--- src/rtl/ph_gen.sv ---
// Two-channel phase-offset sine frame generator: FRAME_LENGTH samples per start, with programmable inter-sample gap.
// Define PH_GEN_CONT_EN to chain frames phase-continuously when start is high on the done cycle.
module ph_gen #(
  parameter int X_WIDTH      = 16,
  parameter int FRAME_LENGTH = 5,
  parameter int PH_WIDTH     = 32,
  parameter int LUT_BITS     = 8
) (
  input  logic                       clk,
  input  logic                       rstn,
  input  logic                       start,
  input  logic [14:0]                amp,
  input  logic [PH_WIDTH-1:0]        step,
  input  logic [PH_WIDTH-1:0]        dph,
  input  logic [7:0]                 gap,
  output logic                       o_vld,
  output logic signed [X_WIDTH-1:0]  x1,
  output logic signed [X_WIDTH-1:0]  x2,
  output logic                       busy,
  output logic                       done
);

  localparam int LUT_SIZE = 2 ** LUT_BITS;
  localparam int CNT_W    = (FRAME_LENGTH > 1) ? $clog2(FRAME_LENGTH) : 1;
  localparam logic [CNT_W-1:0] LAST_CNT = CNT_W'(FRAME_LENGTH - 1);
  localparam real PI = 3.14159265358979323846;

  typedef enum logic [1:0] {IDLE, EMIT, GAP} state_t;

  // Table entry built at elaboration: fold into the first quadrant, Taylor-expand, round half away from zero.
  function automatic logic signed [15:0] sinEntry(input int idx);
    real theta, term, acc;
    int  half, quarter, j, r;
    logic neg;
    half    = LUT_SIZE / 2;
    quarter = LUT_SIZE / 4;
    neg     = (idx >= half);
    j       = idx % half;
    if (j > quarter) j = half - j;
    theta = 2.0 * PI * real'(j) / real'(LUT_SIZE);
    term  = theta;
    acc   = theta;
    for (int n = 1; n <= 11; n++) begin
      term = -term * theta * theta / real'((2 * n) * (2 * n + 1));
      acc  = acc + term;
    end
    r = $rtoi(32767.0 * acc + 0.5);
    if (r > 32767) r = 32767;
    return neg ? 16'(-r) : 16'(r);
  endfunction

  logic signed [15:0] w_lut [LUT_SIZE];

  for (genvar g = 0; g < LUT_SIZE; g++) begin : g_lut
    localparam logic signed [15:0] C_ENTRY = sinEntry(g);
    assign w_lut[g] = C_ENTRY;
  end

  state_t              r_state;
  logic [14:0]         r_amp;
  logic [PH_WIDTH-1:0] r_step;
  logic [PH_WIDTH-1:0] r_dph;
  logic [7:0]          r_gap;
  logic [7:0]          r_gapCnt;
  logic [PH_WIDTH-1:0] r_acc;
  logic [CNT_W-1:0]    r_cnt;

  logic                w_capture;
  logic                w_contNow;
  logic                w_emit;
  logic [14:0]         w_srcAmp;
  logic [PH_WIDTH-1:0] w_srcStep;
  logic [PH_WIDTH-1:0] w_srcDph;
  logic [PH_WIDTH-1:0] w_srcAcc;
  logic [7:0]          w_srcGap;
  logic [CNT_W-1:0]    w_srcCnt;
  logic [LUT_BITS-1:0] w_idx1;
  logic [LUT_BITS-1:0] w_idx2;
  logic signed [31:0]  w_prod1;
  logic signed [31:0]  w_prod2;

  assign w_capture = (r_state == IDLE) && start;

`ifdef PH_GEN_CONT_EN
  assign w_contNow = w_capture && done;
`else
  assign w_contNow = 1'b0;
`endif

  // The capturing edge already emits sample 0 from the live inputs, giving one cycle of latency.
  assign w_emit    = (r_state == EMIT) || (w_capture && !(w_contNow && (r_gap != 8'd0)));
  assign w_srcAmp  = w_capture ? amp  : r_amp;
  assign w_srcStep = w_capture ? step : r_step;
  assign w_srcDph  = w_capture ? dph  : r_dph;
  assign w_srcGap  = w_capture ? gap  : r_gap;
  assign w_srcAcc  = (w_capture && !w_contNow) ? '0 : r_acc;
  assign w_srcCnt  = w_capture ? '0 : r_cnt;

  assign w_idx1  = w_srcAcc[PH_WIDTH-1 -: LUT_BITS];
  assign w_idx2  = LUT_BITS'((w_srcAcc + w_srcDph) >> (PH_WIDTH - LUT_BITS));
  assign w_prod1 = $signed({17'd0, w_srcAmp}) * $signed({{16{w_lut[w_idx1][15]}}, w_lut[w_idx1]});
  assign w_prod2 = $signed({17'd0, w_srcAmp}) * $signed({{16{w_lut[w_idx2][15]}}, w_lut[w_idx2]});

  always_ff @(posedge clk or negedge rstn) begin
    if (!rstn) begin
      r_state  <= IDLE;
      r_amp    <= '0;
      r_step   <= '0;
      r_dph    <= '0;
      r_gap    <= '0;
      r_gapCnt <= '0;
      r_acc    <= '0;
      r_cnt    <= '0;
      o_vld    <= 1'b0;
      x1       <= '0;
      x2       <= '0;
      busy     <= 1'b0;
      done     <= 1'b0;
    end else begin
      if (w_capture) begin
        r_amp  <= amp;
        r_step <= step;
        r_dph  <= dph;
        r_gap  <= gap;
      end
      if (w_emit) begin
        o_vld <= 1'b1;
        busy  <= 1'b1;
        x1    <= X_WIDTH'(w_prod1 >>> 15);
        x2    <= X_WIDTH'(w_prod2 >>> 15);
        r_acc <= w_srcAcc + w_srcStep;
        if (w_srcCnt == LAST_CNT) begin
          done    <= 1'b1;
          r_cnt   <= '0;
          r_state <= IDLE;
        end else begin
          done     <= 1'b0;
          r_cnt    <= w_srcCnt + 1'b1;
          r_gapCnt <= w_srcGap;
          r_state  <= (w_srcGap == 8'd0) ? EMIT : GAP;
        end
      end else begin
        o_vld <= 1'b0;
        done  <= 1'b0;
        case (r_state)
          IDLE: begin
            // A chained frame with a nonzero gap spends this edge as its first gap cycle.
            busy <= w_contNow;
            if (w_contNow) begin
              r_cnt    <= '0;
              r_gapCnt <= r_gap - 8'd1;
              r_state  <= (r_gap == 8'd1) ? EMIT : GAP;
            end
          end
          GAP: begin
            if (r_gapCnt <= 8'd1) r_state <= EMIT;
            else                  r_gapCnt <= r_gapCnt - 8'd1;
          end
          default: ;
        endcase
      end
    end
  end

endmodule

--- config.mk ---
export PLATFORM = ihp-sg13g2
export DESIGN_NAME = ph_gen
export DESIGN_NICKNAME = d
export VERILOG_FILES = /design/src/rtl/ph_gen.sv
export SDC_FILE = /design/constraint.sdc
export NUM_CORES = 2
export LEC_CHECK = 0
export BUFFER_PORTS_ARGS = -buffer_cell sg13g2_buf_4
export CAP_MARGIN = 20
export CORE_MARGIN = 25
export CORE_UTILIZATION = 59
export CTS_BUF_LIST = sg13g2_buf_4
export DETAILED_ROUTE_END_ITERATION = 8
export PLACE_DENSITY_LB_ADDON = 0.1
export SLEW_MARGIN = 10
export SYNTH_ARGS = -nofsm -noshare
export SYNTH_HDL_FRONTEND = slang
export SYNTH_SLANG_ARGS = --single-unit
--- constraint.sdc ---
create_clock -name clk -period 6.68 [get_ports clk]
set_input_delay 0.334 -clock clk [delete_from_list [all_inputs] [get_ports clk]]
set_output_delay 0.334 -clock clk [all_outputs]
set_load 0.02 [all_outputs]
==> metrics.yaml <==
synth:
  synth_ff_type: "dfrbpq_1"
  ys_top_cells_by_area: "xnor2_1, dfrbpq_1, o21ai_1"
  synthMuxAreaShare: 0.02599
  ys_warn_count: 1
  synth_cells: 6349
  synthSimpleGateAreaFrac: 0.2983
  synth_top_area_frac: 0.1366
  syn-cell-area_sq_um: 71080
  synth_compound_area_frac: 0.2495
  synth_largest_area_cell: "xnor2_1"
  yosysSeqAreaShare: 0.1151
  synth_comb_area_leader: "simple AND/OR/NAND/NOR gates"
  ys_types: 43
  synth_area_per_cell_sq_um: 11.20
  syn-num-nets: 6439
  synthXorXnorAreaFrac: 0.1801
  synth.most_common_cell: "o21ai_1"
  synth-seq-cells: 167
  yosys-top-cells-count: "o21ai_1, nand2_1, nor2_1"
worst_setup_path:
  setup.worst_path.class: "reg -> reg"
  required_ns: 7.00
  crit_slowest_cell: "a221oi_1"
  start_kind: "flip-flop"
  crit_path_max_incr_delay_ns: 0.29
  path_common_cell: "buf_1"
  arrival_ns: 7.52
  path_max_fanout: 6
  r2r_slack_ns: -0.52
  end_kind: "flip-flop"
final_layout:
  areaGrowthSynthToFinish_pct: 16.45
  layout-drive-gt1-share: 0.09492
  finalNetCount: 7902
  nFillCells: 6523
  antenna_cells: 0
  fin_cells: 7817
sta:
  setup_viol: 11
  tightest_slew_ns: 0.6329
  setup-tns-final_ns: -3.765
  rsz0062_at_grt: "yes"
  setup_slack_ns: -0.5221
  min_period_over_period: 1.078
  max_freq_ghz: 0.1388
  drv_fanout: 1
  period_needed_ns: 7.202
  slew_headroom: 0.7476
  finalMaxSlewViolations: 0
  hold_viol: 0
  clock-skew-final_ns: 0.03239
power:
  vdd_drop_max_mv: 19.09
  leakagePower_uw: 2.685
  swShare: 0.4755
  p_per_area_nw_per_um2: 135.5
  switchingPower_uw: 5335
  internal_power_uw: 5881
  p_seq_frac: 0.122
  clkPwrFrac: 0.052
  comb_power_share: 0.826
run_status:
  status: "complete, but fails checks"
  failed_checks: "fanout limit, setup timing"
cts:
  cts_root_buf: "buf_4"
  numCtsBuffers: 49
  cts_max_path_buffers: 3
  insertion_delay_ns: 0.45
  cts_tree: "built"
  clkTransAtPathRegs_ns: 0.07
  h-tree-depth: 5
  cts.sinks: 167
detailed_routing:
  drt_wl_total_um: 199900
  drt_first_pass_iters: 5
  vias_per_cell: 6.407
  drc: 0
  drtIter0Drc: 4507
  ant_nets: 0
  wire_per_inst_um: 25.58
  vias: 50080
placed_design:
  io_buffer_count: 124
  gp_congestion: 0.6392
  place_ws_ns: -0.6137
  dp_hpwl_um: 163000
  dp_cells: 7481
grt:
  antenna_found_initial: 0
  grt_pass1_wl_um: 302300
  gr-total-overflow: 0
  first_global_vias: 45810
  gr-usage-all-layers: 0.1558
  grt_max_degree: 17
floorplan:
  dieWidth_um: 397.1
  fp-row-count: 91
  die_h_um: 397.1
  die_area_sq_um: 157700
  io_pins: 125
  well_tap_count: 0
  initial_utilization: 0.5962
  core-area_sq_um: 119200
worst_hold_path:
  holdCritPathClass: "in -> reg"
job:
  maxCapViolCount: 0
[per-stage QoR]
stage	cell area, sq um	hold slack (ns)	utilization	total power (uW)
floorplan	71080	0.2704	-	7607
global placement	78760	0.2734	0.6607	9337
detailed placement	78780	0.2789	0.6608	9565
CTS	81120	0.005271	0.6805	10570
global route	82770	0.001008	0.6943	12160
finish	82770	0.08107	0.6943	11220
[power by group through the flow]
stage	Clock [uW]	Combinational, uW	Sequential (uW)
floorplan	0	6240	1370
global route	633	10200	1360
finish	588	9270	1360
global placement	0	7960	1380
detailed placement	0	8180	1380
CTS	590	8610	1360
[cell families after synthesis]
logic type	Yosys count
multiplexers	93
buffers and inverters	936
flip-flops	167
AO/OA/AOI/OAI	1760
XOR/XNOR	882
AND/OR/NAND/NOR	2511
[layer usage]
layer / vias to the layer above / share of wire / wire length (um) / GRT usage
Metal1: 24420 / - / - / -
Metal2: 22490 / 0.45 / 89330 / 0.3643
Metal3: 3027 / 0.45 / 89220 / 0.2559
Metal4: 152 / 0.099 / 19850 / 0.01276
Metal5: - / 0.0078 / 1552 / 0.001025
[state kept, by name, indices dropped and copies added (netlist names)]
| register | cells |
|---|---|
| done | 1 |
| r_acc | 32 |
| r_state | 2 |
| o_vld | 1 |
| r_cnt | 3 |
| x2 | 16 |
| r_dph | 32 |
| r_gapCnt | 8 |
| r_amp | 15 |
| x1 | 16 |
| busy | 1 |
| r_step | 32 |
| r_gap | 8 |
[path summary, 6_finish.rpt]
check | from | end | cells past startpoint
worst max-delay path | r_state[0]$_DFFE_PN0P_ | x2[1]$_DFFE_PN0P_ | 68
worst min-delay path | dph[7] | r_dph[7]$_DFF_PN0_ | 3
worst max register to register | r_state[0]$_DFFE_PN0P_ | x2[1]$_DFFE_PN0P_ | 68
worst min register to register | x1[1]$_DFFE_PN0P_ | x1[1]$_DFFE_PN0P_ | 2
max in group asynchronous | rstn | x2[3]$_DFFE_PN0P_ | 6
min in group asynchronous | rstn | r_step[27]$_DFF_PN0_ | 1
[layout make-up]
class | count | area, sq um | share of cell area
repair buffers | 2150 | 18620 | 0.2250
inverters | 198 | 1098 | 0.01326
clock buffers | 49 | 711.2 | 0.008593
clock inverters | 7 | 38.10 | 0.0004603
flip-flops and latches | 167 | 8192 | 0.09897
multi-input cells | 5246 | 54110 | 0.6537
[what timing repair did]
action,4_1_cts,5_1_grt
setup buffers,145,127
resized for setup,100,116
cloned,0,0
hold buffers,1,14
pin swaps,178,175
endpoints found under the setup margin,12,19
hold endpoints to repair,1,14
[cells in the final DEF, fill, tap and decap left out, types with 10 or more instances in the layout]
master / n
nand2_2: 31
a21oi_1: 492
buf_8: 68
nand3b_1: 37
buf_4: 231
xor2_1: 213
nor3_2: 22
a21o_1: 147
nand2_1: 698
buf_2: 228
nand2b_1: 113
and4_1: 17
buf_1: 1656
nand3_1: 205
inv_1: 196
a221oi_1: 152
mux2_1: 85
nor2b_1: 69
a21oi_2: 54
or4_1: 15
and2_1: 139
nor4_2: 17
a22oi_1: 141
and3_1: 31
dfrbpq_1: 161
nor2_2: 42
or2_1: 97
nor2_1: 698
xnor2_1: 669
nor2b_2: 10
nand4_1: 55
o21ai_1: 768
nor3_1: 132
or3_1: 35
dlygate4sd3_1: 15
nor4_1: 31
[worst max-delay path, delay by kind of cell, from the launching register on]
family,cells,cell delay [ns]
and+or+nand+nor,14,1.66
DFF,1,0.22
buffers and inverters,38,3.15
xor gates and xnor gates,9,0.98
AOI/OAI and AO/OA,7,1.08
(Power assumes the default switching activity.)
